**config.mk**
```make
export PLATFORM = ihp-sg13g2
export DESIGN_NAME = node_table_writer
export DESIGN_NICKNAME = d
export VERILOG_FILES = /design/src/rtl/node_table_writer.sv
export SDC_FILE = /design/constraint.sdc
export NUM_CORES = 1
export LEC_CHECK = 0
export ABC_AREA = 1
export CAP_MARGIN = 20
export CORE_AREA = 18 18 92 149
export CTS_BUF_LIST = sg13g2_buf_8
export CTS_CLUSTER_SIZE = 4
export DETAILED_ROUTE_END_ITERATION = 7
export DIE_AREA = 0 0 110 167
export DONT_BUFFER_PORTS = 1
export PLACE_DENSITY = 0.77
export SLEW_MARGIN = 10
export SYNTH_ARGS = -nofsm -noshare
export SYNTH_HDL_FRONTEND = slang
export SYNTH_SLANG_ARGS = --single-unit
```
**constraint.sdc**
```tcl
create_clock -name clk -period 1.7 [get_ports clk]
set_input_delay 0 -clock clk [delete_from_list [all_inputs] [get_ports clk]]
set_output_delay 0 -clock clk [all_outputs]
set_load 0.01 [all_outputs]
```
**src/rtl/node_table_writer.sv**
```systemverilog
// Node-ID table write controller: scans the bank for an ID, appends it when
// absent, and reports the index that holds it.
module node_table_writer #(
    parameter int WORD_WIDTH = 16,
    parameter int MEM_DEPTH  = 64,
    parameter int ADDR_WIDTH = 6
) (
    input  logic                  clk,
    input  logic                  rst,
    input  logic                  tbl_clear,
    input  logic                  in_valid,
    output logic                  in_ready,
    input  logic [WORD_WIDTH-1:0] in_node_id,
    output logic [ADDR_WIDTH-1:0] mem_index,
    output logic                  mem_wr_en,
    output logic [WORD_WIDTH-1:0] mem_wdata,
    input  logic [WORD_WIDTH-1:0] mem_rdata,
    output logic                  out_valid,
    output logic [ADDR_WIDTH-1:0] out_index,
    output logic                  out_hit,
    output logic                  out_full,
    output logic [ADDR_WIDTH:0]   node_count
);

    localparam int CW = ADDR_WIDTH + 1;

    typedef enum logic [1:0] {
        IDLE  = 2'd0,
        SCAN  = 2'd1,
        WRITE = 2'd2,
        RESP  = 2'd3
    } state_t;

    state_t                  state_q, state_d;
    logic [WORD_WIDTH-1:0]   id_q;
    logic [CW-1:0]           cnt_q;
    logic [ADDR_WIDTH-1:0]   scan_q;
    logic                    iss_done_q;
    logic                    cmp_vld_q;
    logic [ADDR_WIDTH-1:0]   cmp_idx_q;
    logic                    full_q;
    logic [ADDR_WIDTH-1:0]   oidx_q;
    logic                    ohit_q;
    logic                    ofull_q;

    logic                    cmp_hit;
    logic                    cmp_last;
    logic                    tbl_full;
    logic                    scan_end;

    assign cmp_hit  = cmp_vld_q && (mem_rdata == id_q);
    assign cmp_last = cmp_vld_q && ({1'b0, cmp_idx_q} == cnt_q - CW'(1));
    assign tbl_full = (cnt_q == CW'(MEM_DEPTH));
    assign scan_end = ({1'b0, scan_q} == cnt_q - CW'(1));

    always_ff @(posedge clk) begin
        if (rst) begin
            state_q <= IDLE;
        end else begin
            state_q <= state_d;
        end
    end

    always_comb begin
        state_d = state_q;
        unique case (state_q)
            IDLE: begin
                if (in_valid && !tbl_clear) begin
                    state_d = (cnt_q == '0) ? WRITE : SCAN;
                end
            end
            SCAN: begin
                if (cmp_hit) begin
                    state_d = RESP;
                end else if (cmp_last) begin
                    state_d = WRITE;
                end
            end
            WRITE:   state_d = RESP;
            RESP:    state_d = IDLE;
            default: state_d = IDLE;
        endcase
    end

    // A full-table miss still passes through WRITE (write suppressed) so
    // every miss has the same accept-to-result latency.
    always_comb begin
        in_ready  = (state_q == IDLE) && !tbl_clear;
        out_valid = (state_q == RESP);
        mem_wr_en = (state_q == WRITE) && !full_q;
        mem_index = '0;
        mem_wdata = '0;
        if (state_q == SCAN) begin
            mem_index = scan_q;
        end else if (mem_wr_en) begin
            mem_index = cnt_q[ADDR_WIDTH-1:0];
            mem_wdata = id_q;
        end
    end

    always_ff @(posedge clk) begin
        if (rst) begin
            id_q       <= '0;
            cnt_q      <= '0;
            scan_q     <= '0;
            iss_done_q <= 1'b0;
            cmp_vld_q  <= 1'b0;
            cmp_idx_q  <= '0;
            full_q     <= 1'b0;
            oidx_q     <= '0;
            ohit_q     <= 1'b0;
            ofull_q    <= 1'b0;
        end else begin
            unique case (state_q)
                IDLE: begin
                    if (tbl_clear) begin
                        cnt_q <= '0;
                    end else if (in_valid) begin
                        id_q       <= in_node_id;
                        scan_q     <= '0;
                        iss_done_q <= 1'b0;
                        cmp_vld_q  <= 1'b0;
                        full_q     <= 1'b0;
                    end
                end
                SCAN: begin
                    cmp_vld_q <= !iss_done_q;
                    cmp_idx_q <= scan_q;
                    if (!iss_done_q) begin
                        if (scan_end) begin
                            iss_done_q <= 1'b1;
                        end else begin
                            scan_q <= scan_q + 1'b1;
                        end
                    end
                    if (cmp_hit) begin
                        oidx_q  <= cmp_idx_q;
                        ohit_q  <= 1'b1;
                        ofull_q <= 1'b0;
                    end else if (cmp_last && tbl_full) begin
                        full_q <= 1'b1;
                    end
                end
                WRITE: begin
                    ohit_q  <= 1'b0;
                    ofull_q <= full_q;
                    oidx_q  <= full_q ? '0 : cnt_q[ADDR_WIDTH-1:0];
                    if (!full_q && !tbl_full) begin
                        cnt_q <= cnt_q + CW'(1);
                    end
                end
                default: ;
            endcase
        end
    end

    assign out_index  = oidx_q;
    assign out_hit    = ohit_q;
    assign out_full   = ofull_q;
    assign node_count = cnt_q;

endmodule

```
==> impl_metrics.ini, run 1 <==
[outcome]
outcome = complete, no violations

[critical_path]
crit_arrival_ps = 1580
timing.reg2reg.setup_slack_ps = 180
regToRegStartpoint = node_count[1]$_SDFFE_PP0P_
critical_path_required_ps = 1760
r2r-end = scan_q[1]$_SDFFE_PP0P_
cp.buffers_inverters = 1
crit_slowest_cell = dfrbpq_1
ff2ff_path_depth = 12
critPathLaunchType = flop
crit_path_cell_trace = nor2_2, nand3_1, nor2_2, nand3_1, nand2_2, nand2_2, nor2b_2, nand3_1, buf_4, nand2_2, nand2_1, nor2b_1
cp_top_family = simple AND/OR/NAND/NOR gates
end_kind = flop
setup.worst_path.start = node_count[1]$_SDFFE_PP0P_
critPathMaxFanout = 7
path_class = flop to flop
max_stage_delay_ps = 240

[sta]
period_share_pct = 89.67
slew_violations = 0
grt_setup_unrepaired = no
setup_viol = 0
drv_fanout = 0
fin_crit_ps = 1524
max_freq_mhz = 656.0
worst_pin_slew_ps = 268.8
final_hold_viol_count = 0
slew_headroom_pct = 89.28
fin_skew_ps = 2.403
timing.setup.tns_ps = 0

[hold_path]
hp-start = rst
holdPathEnd = id_q[3]$_SDFFE_PP0P_
hold_depth = 3
hold_path.class = input pin to flop

[grt]
grt_antenna_before_repair = 0
grt.overflow.total = 0
grt_pass1_wl_um = 19060
grt_max_degree = 12
grt_usage_pct = 9.557
grt_pass1_vias = 2804

[route]
wire_per_inst_um = 24.43
wl_um = 12290
drt.antenna.violating_nets = 0
first_pass_iters = 4
viasPerCell = 5.805
drc = 0
drt_iter0_markers = 267
num_vias = 2920

[die]
row_count = 34
die_h_um = 167
tapCellCount = 0
initial_core_util_pct = 57.88
fp.dieW_um = 110
dieArea_mm2 = 0.01837
pin_count = 76
core_area_mm2 = 0.009439

[power]
intPower_w = 0.002797
powerDensity_mw_per_mm2 = 640.6
comb_power_share_pct = 33.2
clockPowerShare_pct = 16.0
peakVddDrop_v = 0.004952
switching_power_w = 0.001284
p_leak_nw = 212.3
fin_total_pwr_w = 0.004082
swShare_pct = 31.47
power_frac_seq_pct = 50.9

[clock_network]
clkTransAtPathRegs_ps = 30
clock-sinks = 48
clk_latency_ps = 170
h-tree-depth = 3
cts_resized = 0
clockRootBuffer = buf_8
clockBufferDepth = 2
cts_tree = built
cts_buffers = 9

[place]
io_buffers = 0
dpl_cell_area_mm2 = 0.005861
globalplace.congestion = 0.5642
dp.cells = 475
dpl.hpwl_um = 9958

[cells_and_area]
syn2layout_area_growth_pct = 16.64
utilization_pct = 67.51
drive_gt1_share_pct = 3.777
fin_nets = 541
final_cell_area_mm2 = 0.006372
final_cells = 503
diodes = 0

[synth]
synth_seq_cells = 48
ys_types = 26
synth_common_cells = 73 x nand2_1, 56 x inv_1, 48 x dfrbpq_1
yosysWarningCount = 1
synth_top_area_share_pct = 43.05
ys.flop_type = dfrbpq_1
syn_area_mm2 = 0.005463
syn_area_per_cell_um2 = 13.16
synth_most_common_cell = nand2_1
synth_area_leaders = dfrbpq_1 43%, nand2_1 9.7%, o21ai_1 6.6%
syn_inst = 415
yosysTopAreaCell = dfrbpq_1
seq_area_frac_synth_pct = 43.05

[flow_run]
maxCapViolCount = 0
[worst min-delay path, stage by stage]
cell and delay (ps):
inv_1 80, o21ai_1 60, a21oi_1 30
[sequential cells by signal, indices dropped and copies added, names as in the netlist]
name,flops
out_full,1
cmp_idx_q,6
scan_q,6
out_index,6
iss_done_q,1
cmp_vld_q,1
out_hit,1
node_count,7
full_q,1
state_q,2
id_q,16
[placed cells by master, fill, tap and decap left out]
| master | netlist | final |
|---|---|---|
| nor2_2 | 3 | 3 |
| nor2b_2 | 2 | 2 |
| nor2_1 | 44 | 44 |
| nand2_1 | 73 | 73 |
| tiehi | 1 | 48 |
| o21ai_1 | 40 | 40 |
| dfrbpq_1 | 48 | 48 |
| xnor2_1 | 14 | 14 |
| a21oi_1 | 35 | 35 |
| a22oi_1 | 10 | 10 |
| buf_4 | 0 | 1 |
| nand2_2 | 3 | 3 |
| buf_8 | 0 | 9 |
| nand3b_1 | 2 | 2 |
| buf_1 | 11 | 26 |
| inv_2 | 1 | 1 |
| inv_1 | 56 | 56 |
| a21o_1 | 2 | 2 |
| nand2b_1 | 5 | 5 |
| xor2_1 | 6 | 6 |
| and3_1 | 1 | 1 |
| a221oi_1 | 1 | 1 |
| nand4_1 | 8 | 8 |
| nand3_1 | 23 | 23 |
| nor4_1 | 1 | 1 |
| nor2b_1 | 14 | 14 |
| nor3_1 | 10 | 10 |
| dlygate4sd3_1 | 0 | 17 |
[cell type report]
class	instances	area, um^2
clock buffers	9	212.3
fillers	518	3066
inverters	57	312.1
multi-input cells	297	2667
flip-flops and latches	48	2351
tie cells	48	348.4
repair buffers	44	480.8
[cell families (layout without fill, tap and decap cells)]
logic type,Yosys count,after routing,synth area share [%]
buffers and inverters,69,110,8.005
xor gates and xnor gates,20,20,5.314
AOI/OAI and AO/OA,88,88,15.17
DFF,48,48,43.05
other,1,48,0.1329
and+or+nand+nor,189,189,28.33
[metrics by stage]
step | worst slack (ps) | hold WS (ps)
3_3_place_gp | 166.5 | 59.80
4_1_cts | 77.22 | 34.03
3_5_place_dp | 97.27 | 63.13
6_report | 175.7 | 30.68
2_1_floorplan | 262.9 | 43.56
5_1_grt | 5.634 | 43.37
[repair_timing]
| item | in CTS | in global routing |
|---|---|---|
| setup buffers | 0 | 1 |
| hold endpoints to repair | 27 | 0 |
| hold buffers | 17 | 0 |
| setup endpoints to repair | 0 | 6 |
[per-layer routing]
metal,wire length (um),global-route usage [%]
Metal2,6483,27.17
Metal3,4645,12.26
Metal4,1160,0.9404
Metal5,0,0
[power by group through the flow]
stage | sequential, W | clock, W | combinational [W]
2_1_floorplan | 0.00204 | 0 | 0.00104
3_3_place_gp | 0.00209 | 0 | 0.00129
3_5_place_dp | 0.00210 | 0 | 0.00131
4_1_cts | 0.00208 | 0.000667 | 0.00134
5_1_grt | 0.00211 | 0.000707 | 0.00152
6_report | 0.00208 | 0.000651 | 0.00135
[worst max path at each step]
stage | endpoint | slack [ps] | cells after the start
floorplan | scan_q[0]$_SDFFE_PP0P_ | 260 | 12
global placement | scan_q[5]$_SDFFE_PP0P_ | 170 | 11
detailed placement | scan_q[1]$_SDFFE_PP0P_ | 100 | 11
CTS | scan_q[1]$_SDFFE_PP0P_ | 80 | 11
global route | out_index[2]$_SDFFE_PP0P_ | 6 | 9
finish | scan_q[1]$_SDFFE_PP0P_ | 180 | 12
Power figures use the tool's default switching activity.
==> run 2: changes to the inputs <==
==> constraint.sdc (replaced) <==
create_clock -name clk -period 1.7 [get_ports clk]
set_input_delay 0 -clock clk [delete_from_list [all_inputs] [get_ports clk]]
set_output_delay 0 -clock clk [all_outputs]
set_load 0.05 [all_outputs]
==> impl_metrics.ini, run 2 (same netlist as run 1, synthesis figures left out) <==
[outcome]
outcome = complete, no violations

[sta]
fin_crit_ps = 1515
max_freq_mhz = 660.2
setup_viol = 0
fin_ws_ps = 185.2
slew_headroom_pct = 87.59
drv_fanout = 0
final_hold_viol_count = 0
slew_violations = 0
worst_pin_slew_ps = 311.2
period_share_pct = 89.10
timing.setup.tns_ps = 0
fin_skew_ps = 3.215
grt_setup_unrepaired = no
whs_ps = 46.51

[cells_and_area]
regArea_mm2 = 0.002351
final_cell_mix = 73 x nand2_1, 56 x inv_1, 48 x dfrbpq_1, 48 x tiehi, 44 x nor2_1
utilization_pct = 73.32
multi_input_area_mm2 = 0.002667
drive_gt1_share_pct = 7.721
largest_register_ffs = 16
syn2layout_area_growth_pct = 26.67
regMostFlops = id_q
fin_nets = 569
final_common_cell = nand2_1
fillerInstances = 447
diodes = 0

[power]
switching_power_w = 0.001579
p_leak_nw = 202.3
powerDensity_mw_per_mm2 = 646.6
comb_power_share_pct = 36.6
clockPowerShare_pct = 14.9
fin_total_pwr_w = 0.004474
swShare_pct = 35.29
peakVddDrop_v = 0.01143
power_frac_seq_pct = 48.5
intPower_w = 0.002895

[critical_path]
crit_top_cell = nand3_1
regToRegStartpoint = node_count[0]$_SDFFE_PP0P_
end_kind = flop
crit_slowest_cell = dfrbpq_1
crit_path_cell_trace = nor2_2, nand3_1, nor2_2, nand3_1, nand2_2, nand2_2, nor2b_2, nand3_1, buf_4, buf_1, nand3_1, nand2_1, nor2b_1
path_class = flop to flop
critPathMaxFanout = 6
cp.buffers_inverters = 2
critical_path_required_ps = 1750
critPathLaunchType = flop
crit_arrival_ps = 1560
cp_top_family = simple AND/OR/NAND/NOR gates
r2r-end = scan_q[2]$_SDFFE_PP0P_
timing.reg2reg.setup_slack_ps = 190
ff2ff_path_depth = 13
max_stage_delay_ps = 220

[route]
drt.antenna.violating_nets = 0
first_pass_iters = 4
dr_wl_metal3_um = 4883
drc = 0
wl_um = 13220
wire_per_inst_um = 24.90
num_vias = 3212
wl_metal2_um = 7047
drt_iter0_markers = 355
viasPerCell = 6.049
metal4_length_um = 1247

[die]
dieArea_mm2 = 0.01837
initial_core_util_pct = 57.88
tapCellCount = 0
core_area_mm2 = 0.009439
pin_count = 76
fp.dieW_um = 110
die_h_um = 167
row_count = 34

[clock_network]
clockRootBuffer = buf_8
cts_resized = 0
clkTransAtPathRegs_ps = 30
cts_tree = built
h-tree-depth = 3
clock-sinks = 48
clockBufferDepth = 2
cts_buffers = 9
clk_latency_ps = 170

[place]
io_buffers = 0
place_ws_ps = 118.7
dpl.hpwl_um = 10520
globalplace.congestion = 0.5585

[grt]
grt_antenna_before_repair = 0
grt_max_degree = 12
grt_usage_pct = 10.11
grt.overflow.total = 0
grt_pass1_vias = 2926
grt_pass1_wl_um = 20100

[hold_path]
hp-start = rst
hold_path.class = input pin to flop
hold_depth = 3
holdPathEnd = id_q[0]$_SDFFE_PP0P_

[flow_run]
maxCapViolCount = 0
-- run 2: repair_timing --
item / 4_1_cts / 5_1_grt
endpoints found under the setup margin: 0 / 12
endpoints found under the hold margin: 27 / 0
hold buffers: 17 / 0
setup buffers: 0 / 5
-- run 2: worst reg2reg max path, delay by kind of cell, from the launching register on --
kind / cells / stage delay (ps)
and+or+nand+nor: 11 / 990
DFF: 1 / 220
buffers and inverters: 2 / 190
-- run 2: power groups by stage --
| stage | Combinational, W | Clock [W] | Sequential [W] |
|---|---|---|---|
| global route | 0.00179 | 0.000718 | 0.00219 |
| global placement | 0.00154 | 0 | 0.00218 |
| floorplan | 0.00116 | 0 | 0.00215 |
| detailed placement | 0.00158 | 0 | 0.00218 |
| finish | 0.00164 | 0.000664 | 0.00217 |
| CTS | 0.00161 | 0.000680 | 0.00217 |
-- run 2: worst max path at each step --
stage                                     startpoint                         end  slack [ps]  cells past startpoint
after floorplan           node_count[0]$_SDFFE_PP0P_      scan_q[0]$_SDFFE_PP0P_         120                     12
after global placement          id_q[3]$_SDFFE_PP0P_   out_index[2]$_SDFFE_PP0P_         160                      9
after detailed placement        id_q[5]$_SDFFE_PP0P_   out_index[2]$_SDFFE_PP0P_         120                      9
after CTS                       id_q[5]$_SDFFE_PP0P_   out_index[2]$_SDFFE_PP0P_         110                      9
after global routing         state_q[1]$_SDFFE_PP0P_  node_count[5]$_SDFFE_PP0P_          60                     12
final                     node_count[0]$_SDFFE_PP0P_      scan_q[2]$_SDFFE_PP0P_         190                     13
-- run 2: final cells by class --
cell class                 count  area share (%)
multi-input combinational    297           38.54
tie                           48           5.034
inverter                      57           4.510
timing repair buffer          72           14.87
clock buffer                   9           3.068
sequential                    48           33.98
-- run 2: metrics by stage --
step | cells | cell area (um^2)
CTS | 525 | 6868
detailed placement | 499 | 6378
finish | 531 | 6920
global route | 531 | 6920
floorplan | 462 | 5804
global placement | 499 | 6378
-- run 2: per-layer routing --
layer   vias to the layer above  share of wire [%]  global-route usage (%)
Metal2                     1456                 53                   28.71
Metal1                     1573                  -                       -
Metal5                        -               0.32                       0
Metal3                      176                 37                   12.80
Metal4                        7                9.4                   1.228
==> run 3: changes to the inputs <==
--- a/config.mk
+++ b/config.mk
@@ -7,13 +7,13 @@
 export LEC_CHECK = 0
 export ABC_AREA = 1
 export CAP_MARGIN = 20
-export CORE_AREA = 18 18 92 149
+export CORE_AREA = 18 18 95 154
 export CTS_BUF_LIST = sg13g2_buf_8
 export CTS_CLUSTER_SIZE = 4
 export DETAILED_ROUTE_END_ITERATION = 7
-export DIE_AREA = 0 0 110 167
+export DIE_AREA = 0 0 113 172
 export DONT_BUFFER_PORTS = 1
-export PLACE_DENSITY = 0.77
+export PLACE_DENSITY = 0.72
 export SLEW_MARGIN = 10
 export SYNTH_ARGS = -nofsm -noshare
 export SYNTH_HDL_FRONTEND = slang
==> impl_metrics.ini, run 3 (same netlist as run 1, synthesis figures left out) <==
[sta]
setup_viol = 0
fin_ws_ps = 112.5
final_hold_viol_count = 0
fin_skew_ps = 4.922
slew_violations = 0
max_freq_mhz = 629.9
fin_crit_ps = 1588
grt_setup_unrepaired = no
slew_headroom_pct = 87.01
worst_pin_slew_ps = 325.6
timing.setup.tns_ps = 0
period_share_pct = 93.38
drv_fanout = 0

[cells_and_area]
final_cells = 529
drive_gt1_share_pct = 7.750
syn2layout_area_growth_pct = 26.24
regMostFlops = id_q
final_cell_mix = 73 x nand2_1, 56 x inv_1, 48 x dfrbpq_1, 48 x tiehi, 44 x nor2_1
final_common_cell = nand2_1
largest_register_ffs = 16
diodes = 0
final_cell_area_mm2 = 0.006897
fin_nets = 567
utilization_pct = 68.30

[power]
intPower_w = 0.002907
peakVddDrop_v = 0.006867
switching_power_w = 0.001572
powerDensity_mw_per_mm2 = 649.4
p_leak_nw = 240.1
clockPowerShare_pct = 15.0
power_frac_seq_pct = 48.3
comb_power_share_pct = 36.7
swShare_pct = 35.09

[route]
viasPerCell = 5.866
wl_um = 12870
first_pass_iters = 4
wire_per_inst_um = 24.32
drt_iter0_markers = 259
metal4_length_um = 763
drt.antenna.violating_nets = 0
drc = 0
dr_wl_metal3_um = 4750
wl_metal2_um = 7352
num_vias = 3103

[clock_network]
cts_resized = 0
clock-sinks = 48
h-tree-depth = 3
clockBufferDepth = 2
cts_buffers = 9
clk_latency_ps = 170
clockRootBuffer = buf_8
clkTransAtPathRegs_ps = 30
cts_tree = built

[flow_run]
maxCapViolCount = 0

[outcome]
outcome = complete, no violations

[die]
dieArea_mm2 = 0.01944
initial_core_util_pct = 54.11
fp.dieW_um = 113
tapCellCount = 0
pin_count = 76
core_area_mm2 = 0.01010
row_count = 35
die_h_um = 172

[hold_path]
holdPathEnd = id_q[2]$_SDFFE_PP0P_
hp-start = rst
hold_depth = 3
hold_path.class = input pin to flop

[critical_path]
critical_path_required_ps = 1750
crit_arrival_ps = 1640
regToRegStartpoint = node_count[0]$_SDFFE_PP0P_
critPathLaunchType = flop
timing.reg2reg.setup_slack_ps = 110
critPathMaxFanout = 6
crit_path_cell_trace = nor2_2, nand3_1, buf_1, nand2_1, nand2_1, xnor2_1, nor2_1, nand3_1, buf_1, nand3_1, nand2_1, nor2b_1
crit_slowest_cell = dfrbpq_1
end_kind = flop
ff2ff_path_depth = 12
max_stage_delay_ps = 230
path_class = flop to flop
r2r-end = scan_q[2]$_SDFFE_PP0P_

[place]
dpl_cell_area_mm2 = 0.006361
dp.cells = 497
io_buffers = 0
place_ws_ps = 119.7
globalplace.congestion = 0.4911
dpl.hpwl_um = 10200

[grt]
grt_max_degree = 12
grt_pass1_vias = 2867
grt_antenna_before_repair = 0
grt_usage_pct = 9.265
grt.overflow.total = 0
grt_pass1_wl_um = 19420
[run 3: cell count changes in the layout (fill, tap and decap cells not counted)]
cell	change
buf_1	-2
buf_8	-1
buf_4	+1
[run 3: stage by stage]
stage	power, W	hold slack, ps
floorplan	0.003313	58.72
global placement	0.003727	68.67
detailed placement	0.003749	71.42
CTS	0.004459	0.8917
global route	0.004721	19.35
finish	0.004478	6.384
[run 3: how the worst max path moves through the flow]
stage                               startpoint  depth (start not counted)  slack [ps]                         to
floorplan           node_count[0]$_SDFFE_PP0P_                         12         120     scan_q[0]$_SDFFE_PP0P_
global placement          id_q[4]$_SDFFE_PP0P_                          8         140  out_index[1]$_SDFFE_PP0P_
detailed placement        id_q[4]$_SDFFE_PP0P_                          8         120  out_index[2]$_SDFFE_PP0P_
CTS                       id_q[4]$_SDFFE_PP0P_                          8         120  out_index[2]$_SDFFE_PP0P_
global route        node_count[0]$_SDFFE_PP0P_                         12          10     scan_q[1]$_SDFFE_PP0P_
finish              node_count[0]$_SDFFE_PP0P_                         12         110     scan_q[2]$_SDFFE_PP0P_
[run 3: layout make-up]
class | count | area (um^2)
Fill cell | 527 | 3201
Multi-Input combinational cell | 297 | 2667
Sequential cell | 48 | 2351
Timing Repair Buffer | 70 | 1005
Tie cell | 48 | 348.4
Inverter | 57 | 312.1
Clock buffer | 9 | 212.3
[run 3: repair_timing]
action	in CTS	in global routing
endpoints found under the hold margin	27	0
endpoints found under the setup margin	0	9
hold buffers	17	0
setup buffers	0	5
[run 3: layer usage]
layer / track usage (%) / share of wire, % / vias to the layer above
Metal1: - / - / 1575
Metal2: 27.25 / 57 / 1389
Metal3: 11.44 / 37 / 139
Metal4: 0.3200 / 5.9 / 0
Metal5: 0 / 0 / -
[run 3: worst max-delay path, delay by kind of cell, from the launching register on]
family / cells / cell delay [ps]
xor gates and xnor gates: 1 / 120
buffers and inverters: 2 / 250
DFF: 1 / 230
and+or+nand+nor: 9 / 850
[run 3: power groups by stage]
stage	clock network (W)	registers, W	logic [W]
finish	0.000673	0.00216	0.00164
global route	0.000727	0.00218	0.00181
CTS	0.000690	0.00216	0.00161
detailed placement	0	0.00218	0.00157
global placement	0	0.00217	0.00156
floorplan	0	0.00215	0.00116
